$ cat src/rtl/fifo_wr_arbiter.sv
// Round-robin arbiter that shares the async FIFO write port among N_REQ requesters.
// A grant is held for a whole packet, capped at MAX_BURST words, and stalls while the FIFO is full.
module fifo_wr_arbiter #(
    parameter  int N_REQ     = 4,
    parameter  int WIDTH     = 8,
    parameter  int MAX_BURST = 16,
    localparam int IDW       = $clog2(N_REQ),
    localparam int CW        = $clog2(MAX_BURST + 1)
) (
    input  logic                     wclk,
    input  logic                     w_rst_n,
    input  logic [N_REQ-1:0]         req_valid,
    input  logic [N_REQ*WIDTH-1:0]   req_data,
    input  logic [N_REQ-1:0]         req_last,
    output logic [N_REQ-1:0]         req_ready,
    input  logic                     full,
    output logic                     wr_en,
    output logic [WIDTH-1:0]         wr_data,
    output logic                     grant_valid,
    output logic [IDW-1:0]           grant_id,
    output logic [CW-1:0]            burst_cnt
);

    typedef enum logic {
        ST_IDLE  = 1'b0,
        ST_BURST = 1'b1
    } state_e;

    state_e         state_q, state_d;
    logic [IDW-1:0] rr_ptr_q, rr_ptr_d;
    logic [IDW-1:0] grant_id_q, grant_id_d;
    logic [CW-1:0]  burst_cnt_q, burst_cnt_d;

    logic [IDW-1:0] winner;
    logic [IDW-1:0] cand;
    logic           any_valid;
    logic           release_hit;
    int             idx;

    // Scan from the highest offset down so the lowest offset from rr_ptr_q wins last.
    always_comb begin
        winner    = '0;
        any_valid = 1'b0;
        idx       = 0;
        cand      = '0;
        for (int k = N_REQ - 1; k >= 0; k--) begin
            idx = int'(rr_ptr_q) + k;
            if (idx >= N_REQ) idx = idx - N_REQ;
            cand = IDW'(idx);
            if (req_valid[cand]) begin
                winner    = cand;
                any_valid = 1'b1;
            end
        end
    end

    // NOTE: every combinational output gets a default before any branch, so no latch is inferred.
    always_comb begin
        req_ready = '0;
        wr_en     = 1'b0;
        wr_data   = req_data[int'(grant_id_q)*WIDTH +: WIDTH];
        if (state_q == ST_BURST && w_rst_n) begin
            req_ready[grant_id_q] = ~full;
            wr_en                 = req_valid[grant_id_q] & ~full;
        end
    end

    assign release_hit = req_last[grant_id_q] | (burst_cnt_q == CW'(MAX_BURST - 1));

    always_comb begin
        state_d     = state_q;
        rr_ptr_d    = rr_ptr_q;
        grant_id_d  = grant_id_q;
        burst_cnt_d = burst_cnt_q;
        case (state_q)
            ST_IDLE: begin
                if (any_valid) begin
                    state_d     = ST_BURST;
                    grant_id_d  = winner;
                    burst_cnt_d = '0;
                end
            end
            ST_BURST: begin
                if (wr_en) begin
                    if (release_hit) begin
                        state_d     = ST_IDLE;
                        burst_cnt_d = '0;
                        rr_ptr_d    = (grant_id_q == IDW'(N_REQ - 1)) ? '0 : grant_id_q + IDW'(1);
                    end else begin
                        burst_cnt_d = burst_cnt_q + CW'(1);
                    end
                end
            end
            default: state_d = ST_IDLE;
        endcase
    end

    // NOTE: state registers use non-blocking assignments so all of them update together on the edge.
    always_ff @(posedge wclk) begin
        if (!w_rst_n) begin
            state_q     <= ST_IDLE;
            rr_ptr_q    <= '0;
            grant_id_q  <= '0;
            burst_cnt_q <= '0;
        end else begin
            state_q     <= state_d;
            rr_ptr_q    <= rr_ptr_d;
            grant_id_q  <= grant_id_d;
            burst_cnt_q <= burst_cnt_d;
        end
    end

    assign grant_valid = (state_q == ST_BURST);
    assign grant_id    = grant_id_q;
    assign burst_cnt   = burst_cnt_q;

endmodule

$ cat config.mk
export PLATFORM = asap7
export DESIGN_NAME = fifo_wr_arbiter
export DESIGN_NICKNAME = d
export VERILOG_FILES = /design/src/rtl/fifo_wr_arbiter.sv
export SDC_FILE = /design/constraint.sdc
export NUM_CORES = 1
export LEC_CHECK = 0
export ABC_AREA = 0
export BUFFER_PORTS_ARGS = -buffer_cell BUFx3_ASAP7_75t_R
export CAP_MARGIN = 0
export CORE_AREA = 1 1 7.2 7.4
export CORNER = BC
export CTS_BUF_LIST = BUFx8_ASAP7_75t_R
export DETAILED_ROUTE_END_ITERATION = 10
export DIE_AREA = 0 0 8.2 8.4
export MAX_ROUTING_LAYER = M5
export PLACE_DENSITY_LB_ADDON = 0.1
export SYNTH_ARGS = -nofsm -noshare
export SYNTH_HDL_FRONTEND = slang
export SYNTH_SLANG_ARGS = --single-unit
export TNS_END_PERCENT = 20
$ cat constraint.sdc
# times in ps, capacitances in fF
create_clock -name wclk -period 210 [get_ports wclk]
set_clock_uncertainty 15 [all_clocks]
set_input_delay 21 -clock wclk [delete_from_list [all_inputs] [get_ports wclk]]
set_output_delay 21 -clock wclk [all_outputs]
set_load 0.5 [all_outputs]
==> results of run 1 <==
-- through the flow --
stage / worst slack (ps) / instances / setup TNS, ps / instance area, um^2
floorplan: 5.164 / 149 / 0 / 15.48
global placement: 3.380 / 256 / 0 / 22.16
detailed placement: 0.05120 / 256 / 0 / 22.16
CTS: -12.28 / 268 / -104.9 / 24.47
global route: -19.10 / 269 / -150.4 / 24.61
finish: -14.21 / 269 / -110.6 / 24.61
-- metal layers --
layer | part of all wire (%) | wire (um)
M7 | 0 | 0
M2 | 37 | 158
M4 | 5.6 | 24
M6 | 0 | 0
M3 | 47 | 203
M5 | 10 | 44
-- state kept, by name, indices dropped and copies added, names as in the netlist --
name and cells:
burst_cnt 5, grant_id 2, grant_valid 1, rr_ptr_q 2
-- worst min-delay path, cell delays in order --
cell	delay (ps)
BUFx2	10
BUFx3	17
OA21x2	15
-- area by class of cell --
type | count | area share [%]
Clock buffer | 4 | 2.844
Inverter | 18 | 3.258
Multi-Input combinational cell | 111 | 46.27
Sequential cell | 10 | 11.91
Tap cell | 46 | 5.450
Timing Repair Buffer | 80 | 30.27
-- what timing repair did --
| item | in CTS | in global routing |
|---|---|---|
| hold endpoints to repair | 2 | 0 |
| setup buffers | 5 | 1 |
| hold buffers | 1 | 0 |
| setup endpoints to repair | 11 | 11 |
| cloned | 2 | 0 |
| resized for setup | 21 | 0 |
| pin swaps | 9 | 3 |
-- logic make-up (layout without fill, tap and decap cells) --
group	after synthesis	after routing	share of synthesized area [%]
AO/OA/AOI/OAI	58	58	39.83
AND/OR/NAND/NOR	52	52	29.57
buffers and inverters	28	102	10.73
flip-flops	10	10	18.83
XOR/XNOR	1	1	1.036
-- report_power, final --
group / switching (uW) / total (uW) / leakage, uW / internal, uW
logic: 60.1 / 172 / 0.0163 / 112
registers: 5.33 / 83.2 / 0.00167 / 77.9
clock network: 30.8 / 116 / 0.000609 / 85.7
total: 96.2 / 372 / 0.0185 / 275
-- Yosys cell counts (2+ instances only) --
library cell,number,area [um^2]
BUFx2,8,0.5832
NAND2x1,7,0.6124
INVx1,18,0.7873
OR2x2,11,0.9623
OR3x1,3,0.2624
OA211x2,9,1.050
AO221x1,2,0.2916
BUFx6f,2,0.2916
DFFHQNx1,10,2.916
AO21x1,22,1.925
OAI21x1,3,0.3499
OA21x2,14,1.429
AND3x1,7,0.6124
AND2x2,22,1.925
AO32x1,2,0.2333
-- worst max path at each step --
stage,endpoint,slack (ps),cells past startpoint
5_1_grt,wr_data[7],-19,7
3_5_place_dp,wr_data[6],0.05,7
2_1_floorplan,burst_cnt[3],5,6
3_3_place_gp,wr_data[1],3,7
4_1_cts,wr_data[5],-12,7
6_report,wr_data[7],-14,7
==> flow_metrics.py, run 1 <==
metrics = {
    "power_and_ir_drop": {
        "p_leak_uw": 0.01855,
        "powerDensity_nw_per_um2": 15100,
        "peakVddDrop_v": 0.005227,
        "finalPower_uw": 371.7,
    },
    "cells_and_area": {
        "nets": 267,
        "synthToLayoutAreaGrowth_pct": 58.94,
        "seqCellArea_um2": 2.931,
        "n_fill_cell": 237,
        "diodes": 0,
        "final_common_cell": "BUFx3",
        "layout_common_cells": "BUFx3, AO21x1, INVx1",
        "post-route-util_pct": 64.38,
        "drive_above_1_share_pct": 65.47,
        "multi_input_area_um2": 11.39,
    },
    "setup_path": {
        "critPathLaunchType": "flip-flop",
        "cp_slowest_cell": "DFFHQNx2",
        "crit_chain": "BUFx6f > BUFx6f > AND2x4 > AO21x1 > OR2x2 > OA21x2 > BUFx3",
        "crit_required_ps": 174,
        "crit_path_end_kind": "primary output",
        "reg2reg_slack_ps": 0.2,
        "r2r_start": "grant_id[1]",
        "cp-startpoint": "grant_id[1]",
        "reg2reg_depth": 7,
        "crit_arrival_ps": 188,
        "cp_common_cell": "BUFx6f",
        "regToRegEndpoint": "rr_ptr_q[1]",
        "slowest_delay_ps": 50,
        "path_delay_family": "flip-flops",
        "crit_fanout": 5,
        "critPathKind": "reg2out",
        "worst-path-buf-inv": 3,
    },
    "timing": {
        "grt_setup_unrepaired": "true",
        "fmax_ghz": 4.460,
        "holdWs_ps": 5.677,
        "slew-limit-headroom_pct": 86.01,
        "hold_viol": 0,
        "finalSetupViolCount": 9,
        "maxSlewViolCount": 0,
        "tightestPinTransition_ps": 44.77,
        "period_needed_ps": 224.2,
        "worst_slack_ps": -14.21,
        "finalCritPeriodShare_pct": 106.8,
    },
    "drt": {
        "drt_wl_total_um": 431,
        "drtAntennaViolNets": 0,
        "wl_per_cell_um": 1.602,
        "routed-via-count": 1603,
        "vias_per_cell": 5.959,
        "dr.pass1.iters": 4,
        "drt-initial-drc-count": 23,
        "drc": 0,
    },
    "place": {
        "gp_congestion": 0.5657,
        "io_buffers": 63,
        "dp_hpwl_um": 339.2,
    },
    "synthesis": {
        "synth_nets": 192,
        "postSynthCellCount": 149,
        "synth.avg_cell_area_um2": 0.1039,
        "ys.flop_type": "DFFHQNx1",
        "ys_types": 24,
        "synth_area_um2": 15.48,
        "async_flop_share_pct": 0,
        "yosys_warnings": 1,
        "synth_seq_cells": 10,
        "synth_seq_area_share_pct": 18.83,
    },
    "die": {
        "io-pin-count": 64,
        "die_y_um": 8.400,
        "start_util_pct": 40.50,
        "fp.dieArea_um2": 68.88,
        "core-area_um2": 38.23,
        "die_w_um": 8.200,
        "fp-row-count": 23,
    },
    "clock_tree": {
        "tritoncts": "built",
        "cts_root_buffer": "BUFx8",
        "cts_buffers": 3,
        "path_clk_slew_ps": 9,
        "htreeDepth": 1,
        "clkLatencyLatePin_ps": 33,
        "clock_sinks": 10,
        "cts_buffer_depth": 2,
    },
    "grt": {
        "grt_util_m3_pct": 15.95,
        "grt_busiest_layer": "M3",
        "gr-total-overflow": 0,
        "grt_pass1_vias": 1613,
        "grt_usage_pct": 10.16,
        "grt_max_degree": 14,
        "grt.m4_usage_pct": 2.821,
        "grt_pass1_wl_um": 672,
        "m2_usage_pct": 14.35,
    },
    "outcome": {
        "run_status": "finished, violations left",
        "violations": "setup timing",
    },
    "min_path": {
        "min_from": "w_rst_n",
        "min_path_type": "in2reg",
        "hold_end": "grant_valid",
        "holdPathStages": 3,
    },
    "job": {
        "drv_cap": 0,
    },
}
(Power assumes the default switching activity.)
==> run 2, diff against run 1 <==
- ABC_AREA: 0 -> default
- CORE_AREA: 1 1 7.2 7.4 -> 1 1 6.6 6.8
- DIE_AREA: 0 0 8.2 8.4 -> 0 0 7.6 7.8
- TNS_END_PERCENT: 20 -> 100
- clock period: 210 -> 280 ps (I/O delays scaled with it)
==> run 2 against run 1 <==
Highest routed layer unchanged; register-to-register slack improved by 57 ps; global-route usage increased by 0.54 points; sequential share of layout area increased by 1.1 points; critical endpoint is now wr_en; design area decreased by 9.0%; critical path type unchanged; sequential power decreased by 24%; the flow now finishes without violations; first-iteration DRC count decreased by 4.3%; sequential cell count unchanged; utilization increased by 6.6 points; total power decreased by 30%.
==> flow_metrics.py, run 2 (synthesis gave the netlist of run 1 again) <==
metrics = {
    "outcome": {
        "run_status": "finished, final reports clean",
    },
    "drt": {
        "routed-via-count": 1552,
        "wl_per_cell_um": 1.536,
        "top_layer": "M5",
        "drtAntennaViolNets": 0,
        "vias_per_cell": 6.159,
        "wl_m4_um": 26,
        "drt_wl_total_um": 387,
        "m2_length_um": 129,
        "drt-initial-drc-count": 22,
        "drc": 0,
        "dr.pass1.iters": 3,
        "dr_wl_m3_um": 193,
    },
    "min_path": {
        "min_from": "w_rst_n",
        "min_path_type": "in2reg",
    },
    "clock_tree": {
        "cts_buffer_depth": 2,
        "clock_sinks": 10,
        "cts_hold_buf": 0,
        "tritoncts": "built",
        "htreeDepth": 1,
        "path_clk_slew_ps": 9,
        "cts_resized": 0,
        "clkLatencyLatePin_ps": 32,
        "cts_root_buffer": "BUFx8",
        "post-cts-setup-buffer-count": 0,
        "cts_buffers": 3,
    },
    "timing": {
        "setup_tns_ps": 0,
        "tightestPinTransition_ps": 67.29,
        "hold_viol": 0,
        "period_needed_ps": 253.4,
        "grt_setup_unrepaired": "false",
        "fmax_ghz": 3.947,
        "slew-limit-headroom_pct": 78.97,
        "finalSetupViolCount": 0,
        "finalCritPeriodShare_pct": 90.49,
        "worst_slack_ps": 26.62,
        "maxSlewViolCount": 0,
    },
    "die": {
        "die_y_um": 7.800,
        "core-area_um2": 31.54,
        "fp-row-count": 21,
        "fp.dieArea_um2": 59.28,
        "io-pin-count": 64,
        "start_util_pct": 49.10,
        "die_w_um": 7.600,
    },
    "cells_and_area": {
        "layout_common_cells": "BUFx3, AND2x2, AO21x1",
        "diodes": 0,
        "nets": 254,
        "final_common_cell": "BUFx3",
        "drive_above_1_share_pct": 61.90,
        "synthToLayoutAreaGrowth_pct": 44.63,
        "largest_register_ffs": 5,
    },
    "grt": {
        "gr-total-overflow": 0,
        "grt_pass1_wl_um": 642,
        "grt_max_degree": 21,
        "grt_pass1_vias": 1611,
        "grt_usage_pct": 10.70,
    },
    "power_and_ir_drop": {
        "powerDensity_nw_per_um2": 11540,
        "finalPower_uw": 258.5,
        "p_leak_uw": 0.01542,
        "peakVddDrop_v": 0.007754,
    },
    "place": {
        "gp_congestion": 0.5163,
        "post-place-ws_ps": 53.98,
        "io_buffers": 63,
        "dp_hpwl_um": 332.4,
    },
    "setup_path": {
        "cp-startpoint": "grant_id[1]",
        "critPathLaunchType": "flip-flop",
        "r2r_start": "grant_id[1]",
        "critPathKind": "reg2out",
        "crit_path_end_kind": "primary output",
        "crit_fanout": 11,
        "crit_arrival_ps": 210,
        "crit_required_ps": 237,
    },
    "job": {
        "drv_cap": 0,
    },
}
-- run 2: changes by cell type in the layout (fill, tap and decap cells not counted), moves of 2 or more --
cell,previous run,this run
BUFx6f,5,0
AND2x4,8,0
AND2x2,14,22
BUFx3,71,67
BUFx2,2,0
-- run 2: critical path: stages (launching register included) --
cell and delay [ps]:
DFFHQNx1 63, NAND2x1 9, OA211x2 27, OR4x1 49
INVx1 13, BUFx3 14
-- run 2: stage by stage --
step                      cells  hold WS (ps)  instance area (um^2)  util, %
after CTS                   252        0.5380                 22.39    71.01
after floorplan             149         27.75                 15.48        -
after detailed placement    248         32.83                 21.70    68.79
after global routing        252         2.198                 22.39    71.01
final                       252         2.027                 22.39    71.01
after global placement      248         32.37                 21.70    68.79
-- run 2: worst paths after layout --
| path | endpoint | slack, ps | depth (start not counted) |
|---|---|---|---|
| worst max-delay path | wr_en | 27 | 5 |
| worst min-delay path | burst_cnt[4] | 2 | 2 |
| worst max register to register | burst_cnt[2] | 57 | 5 |
| worst min register to register | burst_cnt[0] | 34 | 1 |
-- run 2: area by class of cell --
class                   instances  area (um^2)
inverters                      18       0.7873
clock buffers                   4       0.6998
fillers                       196        9.142
flip-flops and latches         10        2.916
well taps                      42        1.225
multi-input cells             111        10.91
repair buffers                 67        5.861
-- run 2: where the power goes --
| part | internal [uW] | switching (uW) |
|---|---|---|
| Clock | 64.2 | 21.3 |
| Sequential | 58.3 | 5.10 |
| Combinational | 70.3 | 39.3 |
-- run 2: routing by layer --
metal  vias to the layer above  global-route usage (%)
M4                          46                   2.757
M3                          89                   17.27
M7                           -                       -
M2                         782                   15.34
M1                         635                       -
M6                           0                       -
M5                           0                   4.880
==> run 3, diff against run 2 <==
- CORE_AREA: 1 1 6.6 6.8 -> 1 1 5.4 9.8
- DIE_AREA: 0 0 7.6 7.8 -> 0 0 6.4 10.8
- clock period: 280 -> 210 ps (I/O delays scaled with it)
==> run 3 against run 2 <==
The run now ends with setup timing unresolved; clock-buffer cell count fell by 1; global-route usage shrank 0.58 points; sequential share of layout area is 1.1 points lower; utilization decreased by 6.2 points; wire length up 18%; die area up 17%; register-to-register slack got worse by 62 ps; sequential power grew 31%; sequential cell count did not move; worst setup slack worse by 35 ps; clock power rose by 5.4%; critical path type unchanged; largest cell class unchanged; highest routed layer unchanged.
==> flow_metrics.py, run 3 (synthesis gave the netlist of run 1 again) <==
metrics = {
    "cells_and_area": {
        "largest_register_ffs": 5,
        "layout_common_cells": "BUFx3, AO21x1, AND2x2",
        "final_common_cell": "BUFx3",
        "n_fill_cell": 222,
        "diodes": 0,
        "nets": 267,
        "drive_above_1_share_pct": 65.77,
        "post-route-util_pct": 64.85,
        "synthToLayoutAreaGrowth_pct": 58.29,
        "seqCellArea_um2": 2.931,
        "multi_input_area_um2": 10.96,
        "final_cell_area_um2": 24.51,
    },
    "setup_path": {
        "crit_path_end_kind": "primary output",
        "critPathLaunchType": "flip-flop",
        "cp-startpoint": "grant_id[1]",
        "crit_arrival_ps": 182,
        "r2r_start": "grant_id[1]",
        "reg2reg_depth": 7,
        "crit_required_ps": 174,
        "critPathKind": "reg2out",
        "crit_fanout": 5,
    },
    "place": {
        "gp_congestion": 0.5624,
        "dp_hpwl_um": 364.6,
        "placedInstanceArea_um2": 22.89,
        "io_buffers": 63,
    },
    "timing": {
        "grt_setup_unrepaired": "true",
        "setup_tns_ps": -68.89,
        "fmax_ghz": 4.581,
        "tightestPinTransition_ps": 47.53,
        "hold_viol": 0,
        "worst_slack_ps": -8.314,
        "finalCritPeriodShare_pct": 104.0,
        "finalSetupViolCount": 13,
        "slew-limit-headroom_pct": 85.15,
        "period_needed_ps": 218.3,
        "maxSlewViolCount": 0,
    },
    "drt": {
        "drt-initial-drc-count": 42,
        "wl_per_cell_um": 1.601,
        "m2_length_um": 152,
        "routed-via-count": 1595,
        "drc": 0,
        "drt_wl_total_um": 458,
        "vias_per_cell": 5.577,
        "drtAntennaViolNets": 0,
        "wl_m4_um": 32,
        "dr.pass1.iters": 2,
        "dr_wl_m3_um": 248,
    },
    "power_and_ir_drop": {
        "finalPower_uw": 341.7,
        "peakVddDrop_v": 0.005564,
        "p_leak_uw": 0.01748,
        "powerDensity_nw_per_um2": 13940,
    },
    "clock_tree": {
        "cts_buffer_depth": 2,
        "cts_buffers": 3,
        "clkLatencyLatePin_ps": 32,
        "path_clk_slew_ps": 8,
        "tritoncts": "built",
        "clock_sinks": 10,
        "htreeDepth": 1,
        "cts_root_buffer": "BUFx8",
    },
    "die": {
        "die_w_um": 6.400,
        "die_y_um": 10.80,
        "fp.dieArea_um2": 69.12,
        "core-area_um2": 37.79,
        "io-pin-count": 64,
        "fp-row-count": 32,
        "start_util_pct": 40.97,
    },
    "min_path": {
        "holdPathStages": 3,
        "min_from": "w_rst_n",
        "min_path_type": "in2reg",
    },
    "grt": {
        "grt_pass1_wl_um": 704,
        "grt_pass1_vias": 1657,
        "gr-total-overflow": 0,
        "grt_max_degree": 21,
        "grt_usage_pct": 10.12,
    },
    "outcome": {
        "run_status": "finished, violations left",
        "violations": "setup timing",
    },
    "job": {
        "drv_cap": 0,
    },
}
run 3: changes by cell type in the layout (fill, tap and decap cells not counted), sizes merged:
cell,previous run,this run
BUF,71,83
run 3: what timing repair did:
action,CTS,global route
gates cloned,0,2
gates resized for setup,4,8
setup endpoints to repair,9,17
pin swaps,6,2
endpoints found under the hold margin,2,0
setup buffers,6,3
hold buffers,1,0
run 3: critical path, stage by stage (launching register included):
cell,delay [ps]
DFFHQNx2,48
BUFx3,20
BUFx6f,13
AND2x2,14
AO21x1,16
OR2x2,16
OA21x2,12
BUFx3,12
run 3: final cells by class:
cell class	count	share of cell area, %
Inverter	18	3.391
Sequential cell	10	11.96
Timing Repair Buffer	80	30.16
Tap cell	64	7.615
Multi-Input combinational cell	111	44.74
Clock buffer	3	2.142
run 3: power by group:
part	total [uW]	internal, uW	switching (uW)	leakage (uW)
Sequential	83.3	78.0	5.31	0.00167
Combinational	168	108	59.9	0.0154
Clock	90.1	64.4	25.7	0.000457
Total	342	251	90.8	0.0175
run 3: metrics by stage:
stage / setup WS [ps] / std cells / hold WS, ps
after floorplan: 5.164 / 149 / 20.75
after global placement: 3.113 / 273 / 27.42
after detailed placement: 0.4096 / 273 / 28.32
after CTS: -10.81 / 282 / 6.852
after global routing: -12.34 / 286 / 7.421
final: -8.314 / 286 / 7.115
run 3: final timing paths:
check | slack (ps) | end
hold reg to reg | 35 | burst_cnt[0]
hold / removal | 7 | grant_valid
setup reg to reg | -6 | burst_cnt[3]
setup / recovery | -8 | wr_data[7]
run 3: per-layer routing:
metal	GRT usage (%)	part of all wire, %	vias to the layer above
M6	-	0	0
M3	18.29	54	92
M7	-	0	-
M4	2.288	7.0	30
M5	2.407	5.2	0
M2	14.19	33	813
M1	-	-	660
